### src/rtl/lvds_tx_framer.sv
`timescale 1ns / 1ps
`default_nettype none
// ============================================================================
// Module      : lvds_tx_framer
// Description : Transmit-side link layer for the LVDS SerDes. Buffers payload
//               words in a FIFO, sequences lock-wait / training / align-ack /
//               sync, then serialises words MSB-beat-first onto tx_in, with
//               idle-word fill and periodic re-sync beats.
// Revision    : 1.0 - initial release
// ============================================================================
module lvds_tx_framer #(
  parameter int                 BEAT_W        = 8,
  parameter int                 WORD_W        = 32,
  parameter int                 FIFO_DEPTH    = 8,
  parameter int                 CNT_W         = 3,
  parameter logic [BEAT_W-1:0]  TRAIN_PAT     = BEAT_W'(8'h6A),
  parameter logic [BEAT_W-1:0]  ACK_PAT       = BEAT_W'(8'hA5),
  parameter logic [BEAT_W-1:0]  SYNC_PAT      = BEAT_W'(8'h77),
  parameter logic [WORD_W-1:0]  IDLE_WORD     = WORD_W'(32'h5252_5252),
  parameter int                 SYNC_INTERVAL = 64
) (
  input  logic              tx_inclock,
  input  logic              pll_areset,
  input  logic              tx_locked,
  input  logic              tx_align_done,
  input  logic [WORD_W-1:0] s_data,
  input  logic              s_valid,
  output logic              s_ready,
  output logic [BEAT_W-1:0] tx_in,
  output logic              link_up,
  output logic [CNT_W:0]    fifo_count,
  output logic              word_sent,
  output logic              sync_sent
);

  // Beats per word and counter widths derived from the parameters.
  localparam int                 c_BEATS     = WORD_W / BEAT_W;
  localparam int                 c_BCNT_W    = (c_BEATS > 1) ? $clog2(c_BEATS) : 1;
  localparam int                 c_WCNT_W    = (SYNC_INTERVAL > 1) ? $clog2(SYNC_INTERVAL + 1) : 1;
  localparam logic [c_BCNT_W-1:0] c_LAST_BEAT = c_BCNT_W'(c_BEATS - 1);
  localparam logic [c_WCNT_W-1:0] c_SYNC_CNT  = c_WCNT_W'(SYNC_INTERVAL);
  localparam logic [CNT_W:0]     c_FULL      = FIFO_DEPTH[CNT_W:0];
  localparam bit                 c_RESYNC_EN = (SYNC_INTERVAL != 0);

  typedef enum logic [2:0] {
    ST_LOCK_WAIT = 3'd0,
    ST_TRAIN     = 3'd1,
    ST_ACK       = 3'd2,
    ST_SYNC      = 3'd3,
    ST_DATA      = 3'd4
  } state_t;

  // --------------------------------------------------------------------------
  // FIFO storage and bookkeeping
  // --------------------------------------------------------------------------
  logic [WORD_W-1:0] r_mem [FIFO_DEPTH];
  logic [CNT_W-1:0]  r_wr_ptr;
  logic [CNT_W-1:0]  r_rd_ptr;
  logic [CNT_W:0]    r_count;
  logic              w_full;
  logic              w_empty;
  logic              w_enq;
  logic              w_deq;

  assign w_full     = (r_count == c_FULL);
  assign w_empty    = (r_count == '0);
  // Nothing is accepted while the PLL is unlocked, so a flush never races an enqueue.
  assign s_ready    = tx_locked & ~w_full;
  assign w_enq      = s_valid & s_ready;
  assign fifo_count = r_count;

  // Payload storage; contents need no reset because occupancy is tracked separately.
  always_ff @(posedge tx_inclock) begin
    if (w_enq) begin
      r_mem[r_wr_ptr] <= s_data;
    end
  end

  // Pointer and occupancy tracking; lock loss flushes everything queued.
  always_ff @(posedge tx_inclock or posedge pll_areset) begin
    if (pll_areset) begin
      r_wr_ptr <= '0;
      r_rd_ptr <= '0;
      r_count  <= '0;
    end else if (!tx_locked) begin
      r_wr_ptr <= '0;
      r_rd_ptr <= '0;
      r_count  <= '0;
    end else begin
      if (w_enq) begin
        r_wr_ptr <= r_wr_ptr + 1'b1;
      end
      if (w_deq) begin
        r_rd_ptr <= r_rd_ptr + 1'b1;
      end
      case ({w_enq, w_deq})
        2'b10:   r_count <= r_count + 1'b1;
        2'b01:   r_count <= r_count - 1'b1;
        default: r_count <= r_count;
      endcase
    end
  end

  // --------------------------------------------------------------------------
  // Link sequencing and serialisation
  // --------------------------------------------------------------------------
  state_t              r_state;
  state_t              w_state_nxt;
  logic [BEAT_W-1:0]   r_tx_in;
  logic [BEAT_W-1:0]   w_tx_nxt;
  logic                r_link_up;
  logic                w_link_nxt;
  logic                r_word_sent;
  logic                w_word_sent_nxt;
  logic                r_sync_sent;
  logic                w_sync_sent_nxt;
  logic [c_BCNT_W-1:0] r_beat;
  logic [c_BCNT_W-1:0] w_beat_nxt;
  logic [WORD_W-1:0]   r_shift;
  logic [WORD_W-1:0]   w_shift_nxt;
  logic [c_WCNT_W-1:0] r_wcnt;
  logic [c_WCNT_W-1:0] w_wcnt_nxt;
  logic [WORD_W-1:0]   w_word;
  logic                w_resync_due;

  assign w_resync_due = c_RESYNC_EN && (r_wcnt == c_SYNC_CNT);

  assign tx_in     = r_tx_in;
  assign link_up   = r_link_up;
  assign word_sent = r_word_sent;
  assign sync_sent = r_sync_sent;

  // Next state and next registered outputs. r_beat is the index of the beat
  // to drive on the coming edge; zero means a word boundary.
  always_comb begin
    w_state_nxt     = r_state;
    w_tx_nxt        = '0;
    w_word_sent_nxt = 1'b0;
    w_sync_sent_nxt = 1'b0;
    w_beat_nxt      = r_beat;
    w_shift_nxt     = r_shift;
    w_wcnt_nxt      = r_wcnt;
    w_word          = IDLE_WORD;
    w_deq           = 1'b0;

    if (!tx_locked) begin
      // Lock loss abandons any word in flight and restarts the bring-up sequence.
      w_state_nxt = ST_LOCK_WAIT;
      w_beat_nxt  = '0;
      w_shift_nxt = '0;
      w_wcnt_nxt  = '0;
    end else begin
      case (r_state)
        ST_LOCK_WAIT: begin
          w_state_nxt = ST_TRAIN;
          w_tx_nxt    = TRAIN_PAT;
        end
        ST_TRAIN: begin
          if (tx_align_done) begin
            w_state_nxt = ST_ACK;
            w_tx_nxt    = ACK_PAT;
          end else begin
            w_tx_nxt    = TRAIN_PAT;
          end
        end
        ST_ACK: begin
          w_state_nxt     = ST_SYNC;
          w_tx_nxt        = SYNC_PAT;
          w_sync_sent_nxt = 1'b1;
          w_wcnt_nxt      = '0;
          w_beat_nxt      = '0;
        end
        ST_SYNC, ST_DATA: begin
          w_state_nxt = ST_DATA;
          if (r_beat != '0) begin
            // Mid-word: shift out the next most-significant beat.
            w_tx_nxt    = r_shift[WORD_W-1 -: BEAT_W];
            w_shift_nxt = r_shift << BEAT_W;
            w_beat_nxt  = (r_beat == c_LAST_BEAT) ? '0 : r_beat + 1'b1;
          end else if (w_resync_due) begin
            // A re-sync beat takes the place of a word start.
            w_tx_nxt        = SYNC_PAT;
            w_sync_sent_nxt = 1'b1;
            w_wcnt_nxt      = '0;
          end else begin
            // Boundary: start the FIFO head, or idle fill when nothing is queued.
            w_word          = w_empty ? IDLE_WORD : r_mem[r_rd_ptr];
            w_deq           = ~w_empty;
            w_word_sent_nxt = ~w_empty;
            w_tx_nxt        = w_word[WORD_W-1 -: BEAT_W];
            w_shift_nxt     = w_word << BEAT_W;
            w_beat_nxt      = c_BCNT_W'(1);
            if (c_RESYNC_EN) begin
              w_wcnt_nxt = r_wcnt + 1'b1;
            end
          end
        end
        default: begin
          w_state_nxt = ST_LOCK_WAIT;
        end
      endcase
    end

    w_link_nxt = (w_state_nxt == ST_DATA);
  end

  // State and output registers.
  always_ff @(posedge tx_inclock or posedge pll_areset) begin
    if (pll_areset) begin
      r_state     <= ST_LOCK_WAIT;
      r_tx_in     <= '0;
      r_link_up   <= 1'b0;
      r_word_sent <= 1'b0;
      r_sync_sent <= 1'b0;
      r_beat      <= '0;
      r_shift     <= '0;
      r_wcnt      <= '0;
    end else begin
      r_state     <= w_state_nxt;
      r_tx_in     <= w_tx_nxt;
      r_link_up   <= w_link_nxt;
      r_word_sent <= w_word_sent_nxt;
      r_sync_sent <= w_sync_sent_nxt;
      r_beat      <= w_beat_nxt;
      r_shift     <= w_shift_nxt;
      r_wcnt      <= w_wcnt_nxt;
    end
  end

endmodule
`default_nettype wire

### config.mk
export PLATFORM = ihp-sg13g2
export DESIGN_NAME = lvds_tx_framer
export DESIGN_NICKNAME = d
export VERILOG_FILES = /design/src/rtl/lvds_tx_framer.sv
export SDC_FILE = /design/constraint.sdc
export NUM_CORES = 1
export LEC_CHECK = 0
export BUFFER_PORTS_ARGS = -buffer_cell sg13g2_buf_2
export CAP_MARGIN = 15
export CORE_UTILIZATION = 48
export DETAILED_ROUTE_END_ITERATION = 12
export GPL_TIMING_DRIVEN = 1
export PLACE_DENSITY = 0.66
export SETUP_SLACK_MARGIN = 0.05
export SLEW_MARGIN = 20
export SYNTH_ARGS = -nofsm -noshare
export SYNTH_HDL_FRONTEND = slang
export SYNTH_SLANG_ARGS = --single-unit
### constraint.sdc
create_clock -name tx_inclock -period 3.7 [get_ports tx_inclock]
set_clock_uncertainty 0.2 [all_clocks]
set_input_delay 0.37 -clock tx_inclock [delete_from_list [all_inputs] [get_ports tx_inclock]]
set_output_delay 0.37 -clock tx_inclock [all_outputs]
set_load 0.01 [all_outputs]
==> metrics.md, run 1 <==
| Metric | Value |
|---|---|
| Max-Cap Viols | `0` |
| Critical path arrival | `~2.1 ns` |
| Final Hold Viols | `0` |
| Post-synth top area share | `0.583` |
| Rows | `~60` |
| Drt total wl | `~42000 um` |
| Post-layout util | `0.557` |
| Gate power share | `0.070` |
| DP Cell Count | `between 1000 and 1500` |
| Crit path kind | `flop to flop` |
| Vias/cell | `between 6 and 7` |
| Simple-gate area share of the yosys netlist | `0.0409` |
| Post-CTS sizing | `0` |
| Leak | `1690 nW` |
| Outcome | `complete, no violations` |
| Vias post-DR | `about 8100` |
| Max-fanout violation count | `0` |
| Most used cell, CP | `buf_1` |
| RSZ-0062 raised after global routing | `false` |
| Reg area | `about 15000 um2` |
| ANT nets after route | `0` |
| Mapped Area | `26200 um2` |
| Final setup TNS | `0 ns` |
| Synth Warn # | `1` |
| Area fraction in compound gates after synthesis | `0.0372` |
| Clock share of power | `0.318` |
| Final setup fails | `0` |
| Synthesis-to-finish area growth | `14.3%` |
| CTS buffer count | `48` |
| Worst setup SP type | `flop` |
| Yosys reg bits | `312` |
| Chip width | `269 um` |
| Pint | `7.16 mW` |
| Critical path data required time | `3.69 ns` |
| Post-CTS Setup Bufs | `0` |
| ANT cells | `0` |
| Largest family of logic cells by synthesized area | `multiplexers` |
| Vias in the first global route | `between 9000 and 10000` |
| Starting Density | `0.487` |
| Initial antenna violation count | `0` |
| Fraction of layout cells with a size suffix above 1 | `0.0879` |
| Clock Path Buffers | `3` |
| Part of the power in registers | `0.612` |
| Slew @ Worst Pin | `approximately 0.62 ns` |
| Largest area contributor in the netlist | `dfrbpq_1` |
| Final Cell Area | `approximately 30000 um2` |
| Tot GR Track Use | `0.0766` |
| Port-buffer cells | `52` |
| Sequential-to-total area share from yosys stat | `0.583` |
| TritonCTS clock tree | `done` |
| Pin count of the biggest net entering global routing | `9` |
| Wirelength per Cell | `between 30 and 40 um` |
| Largest cells by area after synthesis | `dfrbpq_1 (58%), mux2_1 (19%), mux4_1 (9.3%), o21ai_1 (1.6%), buf_1 (1.5%)` |
| Finished Layout Cells | `around 1300` |
| Max Freq | `~460 MHz` |
| Post-DP HPWL | `~30000 um` |
| XOR/XNOR Fraction of Synth Area | `0.00443` |
| Fin. max-slew vios | `0` |
| Relative slew slack | `0.752` |
| Yosys cell types | `37` |
| CP cell instances | `nor3_1, a21oi_1, and3_1, nand2_1, or2_1, buf_1, buf_1, mux2_1` |
| Number of tapcells | `0` |
| Primary FF master, synth | `dfrbpq_1` |
| Post-synthesis mux area share | `0.285` |
| Tot Pwr | `8.47 mW` |
| Post-synthesis average cell area | `about 26 um2` |
| Die span in y | `between 200 and 300 um` |
| H-tree Lvls | `3` |
| Switching Share | `0.155` |
| Residual DRC | `0` |
| CTS Hold Bufs | `0` |
| Initial drt markers | `315` |
| Crit end category | `flop` |
| Nets | `~1400` |
| CTS sink count | `approximately 310` |
| Gpl congestion | `0.454` |
| CTS root buf | `buf_8` |
| Area of the multi-input gates | `9630 um2` |
| CTS clk-pin slew, worst paths | `around 0.030 ns` |
| Slowest CP cell | `buf_1` |
| Cells after Synth | `approximately 1000` |
| Crit Path Max Fanout | `8` |
| Path category of the worst min-delay check | `flop to flop` |
| Filler cells | `around 2700` |
| Pwr dens | `between 200 and 300 nW/um2` |
| Peak VDD IR | `0.00482 V` |
| Tcrit/Tclk final | `0.582` |
| First-pass GRT wire length | `65000 um` |
| Gr ovfl total | `0` |
| Num ports | `53` |
| Placeable Area | `between 50000 and 60000 um2` |
| Min Tclk post-route | `2.15 ns` |
| DRT Pass-1 Iters | `4` |
| CP peak stage delay | `0.30 ns` |
| Crit path max-delay family | `simple AND/OR/NAND/NOR gates` |
| Clk Latency, worst-skew pair | `0.31 ns` |
| Buf/Inv on CP | `2` |
| DIE AREA | `72200 um2` |
| Sw power | `approximately 1.3 mW` |
| Placed Area | `27900 um2` |
## synthesized netlist by cell type (8+ instances only)
master      n
a21oi_1    22
inv_1      14
mux4_1     64
o21ai_1    46
mux2_1    277
buf_2      29
nor2b_1    14
nand3_1    12
dfrbpq_1  312
a22oi_1    18
nor2_1     34
buf_4       8
buf_1      53
buf_8      16
nand2_1    22
## worst register-to-register path, stage delays in order (launching register included)
cell	delay, ns
dfrbpq_1	0.23
nor3_1	0.16
a21oi_1	0.14
and3_1	0.18
nand2_1	0.07
or2_1	0.25
buf_1	0.30
buf_1	0.30
mux2_1	0.22
## state kept, by name (all words and copies together), names as in the netlist, 2 cells and up
| signal | cells |
|---|---|
| fifo_count | 4 |
| r_beat | 2 |
| r_mem | 256 |
| r_rd_ptr | 3 |
| r_shift | 24 |
| r_state | 2 |
| r_wcnt | 7 |
| r_wr_ptr | 3 |
| tx_in | 8 |
## per-stage QoR
stage | setup slack, ns | hold slack (ns)
after floorplan | 1.94 | 0.0610
after global placement | 1.39 | 0.0726
after detailed placement | 1.32 | 0.0804
after CTS | 1.48 | 0.0652
after global routing | 1.30 | 0.0610
final | 1.55 | 0.0886
## layout by cell type, fill, tap and decap left out, types with 34 or more instances in the layout
master / n
dfrbpq_1: 312
mux2_1: 277
tiehi: 256
buf_1: 81
mux4_1: 64
buf_2: 52
o21ai_1: 46
buf_16: 40
nor2_1: 34
## cells by family after synthesis
logic type,count (synthesis)
xor gates and xnor gates,8
other,1
DFF,312
buffers and inverters,123
muxes,341
and+or+nand+nor,118
AOI/OAI and AO/OA,98
## cell type report
cell class | count | area share
tie | 256 | 0.0620
clock buffer | 49 | 0.0677
timing repair buffer | 133 | 0.0354
multi-input combinational | 565 | 0.321
inverter | 16 | 0.00339
sequential | 312 | 0.510
## power by group through the flow
| stage | sequential, mW | combinational, mW | clock (mW) |
|---|---|---|---|
| 3_3_place_gp | 5.22 | 0.584 | 0 |
| 6_report | 5.19 | 0.594 | 2.69 |
| 3_5_place_dp | 5.23 | 0.592 | 0 |
| 4_1_cts | 5.19 | 0.598 | 2.72 |
| 5_1_grt | 5.22 | 0.656 | 2.84 |
| 2_1_floorplan | 5.18 | 0.487 | 0 |
## metal layers
layer | track usage | wire length, um | vias to the layer above
Metal2 | 0.178 | 21600 | 3683
Metal1 | - | - | 4325
Metal5 | 0 | 3 | -
Metal4 | 0 | 311 | 2
Metal3 | 0.132 | 20100 | 52
## final timing paths
| path | startpoint | to | slack [ns] | cells after the start |
|---|---|---|---|---|
| setup / recovery | fifo_count[1] | r_mem[3][17] | 1.55 | 8 |
| hold / removal | r_shift[25] | r_shift[25] | 0.09 | 2 |
| setup reg to reg | fifo_count[1] | r_mem[3][17] | 1.55 | 8 |
| hold reg to reg | r_shift[25] | r_shift[25] | 0.09 | 2 |
| max in group asynchronous | pll_areset | r_shift[16] | 2.37 | 5 |
| min in group asynchronous | pll_areset | r_wcnt[6] | 0.18 | 2 |
(Power assumes the default switching activity.)
==> run 2, diff against run 1 <==
clock period = 2.05 ns   (was 3.7 ns; I/O delays follow)
==> run 2 against run 1 <==
Utilization grew 1.6 points. Hold slack lost 0.037 ns. Clock power grew 81%. Register-to-register slack lost 1.3 ns. Global-route usage grew 0.096 points. Via count grew 1.7%. Non-clock buffer count grew 53. Largest cell class unchanged. Largest power group unchanged. Highest routed layer is now Metal4.
==> metrics.md, run 2 (same netlist as run 1, synthesis figures left out) <==
| Metric | Value |
|---|---|
| CTS sink count | `312 (unchanged)` |
| Critical path data required time | `2.03 ns (-1.66 ns)` |
| Crit path kind | `input port to flop` |
| Gr ovfl total | `0 (unchanged)` |
| Commonest non-fill, non-tap cells in the layout | `dfrbpq_1 (312), mux2_1 (277), tiehi (256)` |
| Initial antenna violation count | `0 (unchanged)` |
| Final setup margin | `0.161 ns (-1.39 ns)` |
| Dpl ws | `0.180 ns (-1.14 ns)` |
| ANT cells | `0 (unchanged)` |
| Slew @ Worst Pin | `0.343 ns (-0.279 ns)` |
| Number of tapcells | `0 (unchanged)` |
| DIE AREA | `72200 um2 (unchanged)` |
| Clock Path Buffers | `3 (unchanged)` |
| Vias in the first global route | `9159 (+0.59%)` |
| ANT nets after route | `0 (unchanged)` |
| CTS buffer count | `48 (unchanged)` |
| Tcrit/Tclk final | `0.921` |
| Residual DRC | `0 (unchanged)` |
| Max reg flops | `256 (unchanged)` |
| Chip width | `269 um (unchanged)` |
| First-pass GRT wire length | `65400 um (+0.62%)` |
| Max-fanout violation count | `0 (unchanged)` |
| Path category of the worst min-delay check | `input port to flop` |
| RSZ-0062 raised after global routing | `false` |
| Fraction of layout cells with a size suffix above 1 | `0.111 (+0.0234)` |
| Vias post-DR | `8203 (+1.7%)` |
| Placeable Area | `53800 um2 (unchanged)` |
| Worst setup SP type | `input port` |
| Tot GR Track Use | `0.0776 (+0.000961)` |
| H-tree Lvls | `3 (unchanged)` |
| Reg area | `15300 um2 (unchanged)` |
| Area of the multi-input gates | `9630 um2 (unchanged)` |
| WHS | `0.0515 ns (-0.0371 ns)` |
| Pin count of the biggest net entering global routing | `9 (unchanged)` |
| Finished Layout Cells | `1384 (+4.0%)` |
| Most common library cell in the layout ignoring fill and taps | `dfrbpq_1` |
| DP Cell Count | `1302 (+1.6%)` |
| Post-DP HPWL | `31000 um (+2.6%)` |
| Synthesis-to-finish area growth | `17.6%` |
| Critical path arrival | `1.87 ns (-0.27 ns)` |
| Final Hold Viols | `0 (unchanged)` |
| Num ports | `53 (unchanged)` |
| Initial drt markers | `304 (-3.5%)` |
| Gpl congestion | `0.454 (about the same)` |
| CTS clk-pin slew, worst paths | `0.03 ns (about the same)` |
| Starting Density | `0.487 (unchanged)` |
| Final setup TNS | `0 ns (unchanged)` |
| Final setup fails | `0 (unchanged)` |
| Fin. max-slew vios | `0 (unchanged)` |
| Wirelength per Cell | `30.8 um (-2.1%)` |
| Leak | `1660 nW (-1.6%)` |
| DRT Pass-1 Iters | `4 (unchanged)` |
| Filler cells | `2621 (-3.1%)` |
| Drt total wl | `42700 um (+1.8%)` |
| Rows | `61 (unchanged)` |
| Pwr dens | `498 nW/um2 (+76%)` |
| Crit Path Max Fanout | `8 (unchanged)` |
| Peak VDD IR | `0.0241 V (+400%)` |
| Outcome | `complete, no violations` |
| Die span in y | `269 um (unchanged)` |
| Max-Cap Viols | `0 (unchanged)` |
| Relative slew slack | `0.863 (+0.111)` |
| Crit end category | `flop` |
| Nets | `1422 (+3.9%)` |
| Min Tclk post-route | `about 1.9 ns` |
| Max Freq | `about 530 MHz` |
| Vias/cell | `5.93 (-2.1%)` |
| TritonCTS clock tree | `done` |
| Port-buffer cells | `52 (unchanged)` |
| Clk Latency, worst-skew pair | `0.31 ns (about the same)` |
| CTS root buf | `buf_8` |
| Top reg by flops | `r_mem` |
## run 2: repair_timing
item / in CTS / in global routing
endpoints found under the setup margin: 0 / 28
gates resized for setup: 0 / 4
hold endpoints to repair: 259 / 0
hold buffers: 33 / 0
setup buffers: 0 / 0
## run 2: stage by stage
stage	util	total power [mW]	area (um2)
after floorplan	-	10.2	28100
after global placement	0.525	10.5	28200
after detailed placement	0.525	10.5	28200
after CTS	0.573	15.4	30800
after global routing	0.573	15.8	30800
final	0.573	15.3	30800
## run 2: path summary, 6_finish.rpt
kind / endpoint / startpoint / slack (ns) / depth (start not counted)
worst max-delay path: r_mem[3][3] / tx_locked / 0.16 / 10
worst min-delay path: tx_in[7] / tx_align_done / 0.05 / 5
worst max register to register: fifo_count[3] / r_state[1] / 0.22 / 9
worst min register to register: r_shift[16] / r_shift[16] / 0.09 / 2
max in group asynchronous: r_shift[28] / pll_areset / 1.07 / 4
min in group asynchronous: r_wcnt[5] / pll_areset / 0.10 / 2
## run 2: cell type report
cell class              count  share of cell area
flip-flops and latches    312               0.496
tie cells                 256              0.0603
clock buffers              49              0.0658
multi-input cells         565               0.312
repair buffers            186              0.0622
inverters                  16             0.00330
## run 2: critical path, cell delays in order
cell,delay (ns)
dlygate4sd3_1,0.35
buf_2,0.12
inv_1,0.10
a21oi_1,0.14
and3_1,0.23
nand2_1,0.09
or2_1,0.25
buf_4,0.15
buf_8,0.10
mux2_1,0.13
## run 2: power by group
part / total (mW) / internal (mW) / switching [mW]
sequential: 9.36 / 9.13 / 0.225
clock: 4.87 / 3.15 / 1.72
combinational: 1.11 / 0.677 / 0.436
## run 2: metal layers
layer / GRT usage / wire length (um) / vias to the layer above
Metal5: 0 / 0 / -
Metal1: - / - / 4442
Metal3: 0.134 / 20300 / 60
Metal2: 0.180 / 21900 / 3701
Metal4: 0 / 444 / 0
==> run 3, diff against run 2 <==
SETUP_SLACK_MARGIN = 0.4   (was 0.05)
==> run 3 against run 2 <==
Via count up 1.5%. Sequential share of layout area down 0.59 points. Die area unchanged. Global-route usage about the same. Clock-buffer cell count unchanged. Hold slack worse by 0.020 ns. Utilization up 0.71 points. Wire length up 1.0%. Power up 0.17%. Critical endpoint is now fifo_count[3]. Design area up 1.2%. Register-to-register slack better by 0.20 ns. Sequential power about the same.
==> metrics.md, run 3 (same netlist as run 1, synthesis figures left out) <==
| Metric | Value |
|---|---|
| Outcome | `complete, no violations` |
| Path category of the worst min-delay check | `input port to flop` |
| WL Metal4 | `510 um (+15%)` |
| CTS clk-pin slew, worst paths | `0.03 ns (about the same)` |
| Crit path kind | `flop to flop` |
| Nets | `1446 (+1.7%)` |
| Post-DP HPWL | `31000 um (unchanged)` |
| Starting Density | `0.487 (unchanged)` |
| Die span in y | `269 um (unchanged)` |
| Vias in the first global route | `9239 (+0.87%)` |
| Top reg by flops | `r_mem` |
| Slew @ Worst Pin | `0.350 ns (+0.00752 ns)` |
| CTS buffer count | `48 (unchanged)` |
| Placeable Area | `53800 um2 (unchanged)` |
| Critical path arrival | `1.60 ns (-0.27 ns)` |
| Peak VDD IR | `0.00796 V (-67%)` |
| CTS sink count | `312 (unchanged)` |
| Port-buffer cells | `52 (unchanged)` |
| Min Tclk post-route | `1.63 ns (-0.262 ns)` |
| Final Hold Viols | `0 (unchanged)` |
| ANT nets after route | `0 (unchanged)` |
| Vias/cell | `5.91 (-0.21%)` |
| Fraction of layout cells with a size suffix above 1 | `0.131 (+0.0201)` |
| Max Freq | `615 MHz (+16%)` |
| Metal2 wire length | `22200 um (+1.5%)` |
| Pin count of the biggest net entering global routing | `9 (unchanged)` |
| DP Cell Count | `1302 (unchanged)` |
| Rows | `61 (unchanged)` |
| Tot GR Track Use | `0.0780 (+0.000434)` |
| Vias post-DR | `8328 (+1.5%)` |
| Initial drt markers | `328 (+7.9%)` |
| Tcrit/Tclk final | `0.793 (-0.128)` |
| Clk Latency, worst-skew pair | `0.31 ns (about the same)` |
| First-pass GRT wire length | `65700 um (+0.53%)` |
| Final setup TNS | `0 ns (unchanged)` |
| Number of tapcells | `0 (unchanged)` |
| Crit end category | `flop` |
| RSZ-0062 raised after global routing | `false` |
| Gr ovfl total | `0 (unchanged)` |
| Commonest non-fill, non-tap cells in the layout | `dfrbpq_1 (309), mux2_1 (277), tiehi (256)` |
| Relative slew slack | `0.860 (-0.00300)` |
| Max reg flops | `256 (unchanged)` |
| TritonCTS clock tree | `done` |
| Drt total wl | `43100 um (+1.0%)` |
| CTS root buf | `buf_8` |
| Synthesis-to-finish area growth | `19.0%` |
| DRT Pass-1 Iters | `4 (unchanged)` |
| DR top layer | `Metal4` |
| Final setup fails | `0 (unchanged)` |
| DIE AREA | `72200 um2 (unchanged)` |
| Pwr dens | `493 nW/um2 (-1.1%)` |
| H-tree Lvls | `3 (unchanged)` |
| Residual DRC | `0 (unchanged)` |
| Critical path data required time | `2.03 ns (about the same)` |
| Fin. max-slew vios | `0 (unchanged)` |
| Most common library cell in the layout ignoring fill and taps | `dfrbpq_1` |
| Finished Layout Cells | `1408 (+1.7%)` |
| Metal3 WL | `20400 um (+0.21%)` |
| Clock Path Buffers | `3 (unchanged)` |
| Chip width | `269 um (unchanged)` |
| Max-Cap Viols | `0 (unchanged)` |
| Tot Pwr | `15.4 mW (+0.17%)` |
| Leak | `1640 nW (-1.2%)` |
| Crit Path Max Fanout | `6 (-2)` |
| ANT cells | `0 (unchanged)` |
| Num ports | `53 (unchanged)` |
| Worst setup SP type | `flop` |
| Wirelength per Cell | `30.6 um (-0.68%)` |
| Initial antenna violation count | `0 (unchanged)` |
| Max-fanout violation count | `0 (unchanged)` |
| Gpl congestion | `0.454 (unchanged)` |
run 3: changes by cell type in the layout (fill, tap and decap cells not counted), sizes merged:
cell         delta
dlygate4sd3     +2
buf            +22
run 3: worst paths after layout:
check	startpoint	end	slack, ns	depth (start not counted)
worst max register to register	r_state[0]	fifo_count[3]	0.42	9
min in group asynchronous	pll_areset	r_wcnt[5]	0.11	2
worst min-delay path	tx_align_done	tx_in[7]	0.03	5
worst min register to register	r_shift[22]	r_shift[22]	0.09	2
max in group asynchronous	pll_areset	r_shift[28]	1.05	4
worst max-delay path	r_state[0]	fifo_count[3]	0.42	9
run 3: critical path, cell delays in order, from the launching register on:
cell	delay (ns)
dfrbpq_1	0.22
nor2_1	0.13
a22oi_1	0.14
nand2b_1	0.14
or2_2	0.20
inv_8	0.04
buf_1	0.11
nand3b_1	0.12
a21oi_1	0.13
nor4_2	0.07
run 3: metrics by stage:
step                hold slack, ns  cell area [um2]   util  setup slack, ns
detailed placement          0.0803            28200  0.525            0.180
floorplan                   0.0610            28100      -            0.456
global placement            0.0754            28200  0.525            0.218
finish                      0.0314            31200  0.580            0.423
global route                0.0208            31200  0.580            0.370
CTS                        0.00182            31100  0.578            0.374
run 3: layout make-up:
cell class | instances | area [um2]
inverter | 16 | 102
clock buffer | 49 | 2030
timing repair buffer | 210 | 2260
fill | 2611 | 22600
multi-input combinational | 565 | 9650
sequential | 312 | 15300
tie | 256 | 1860
run 3: per-layer routing:
layer   global-route usage  up-vias
Metal5                   0        -
Metal3               0.134       64
Metal4            0.000654        0
Metal2               0.182     3771
Metal1                   -     4493
run 3: repair_timing:
item / CTS / global route
pin swaps: 4 / 7
setup buffers: 14 / 8
gates resized for setup: 24 / 9
hold buffers: 35 / 0
endpoints found under the setup margin: 190 / 207
endpoints found under the hold margin: 259 / 0
run 3: report_power, final:
| part | switching [mW] | internal, mW | total [mW] |
|---|---|---|---|
| clock | 1.72 | 3.15 | 4.87 |
| sequential | 0.226 | 9.13 | 9.36 |
| combinational | 0.443 | 0.691 | 1.13 |
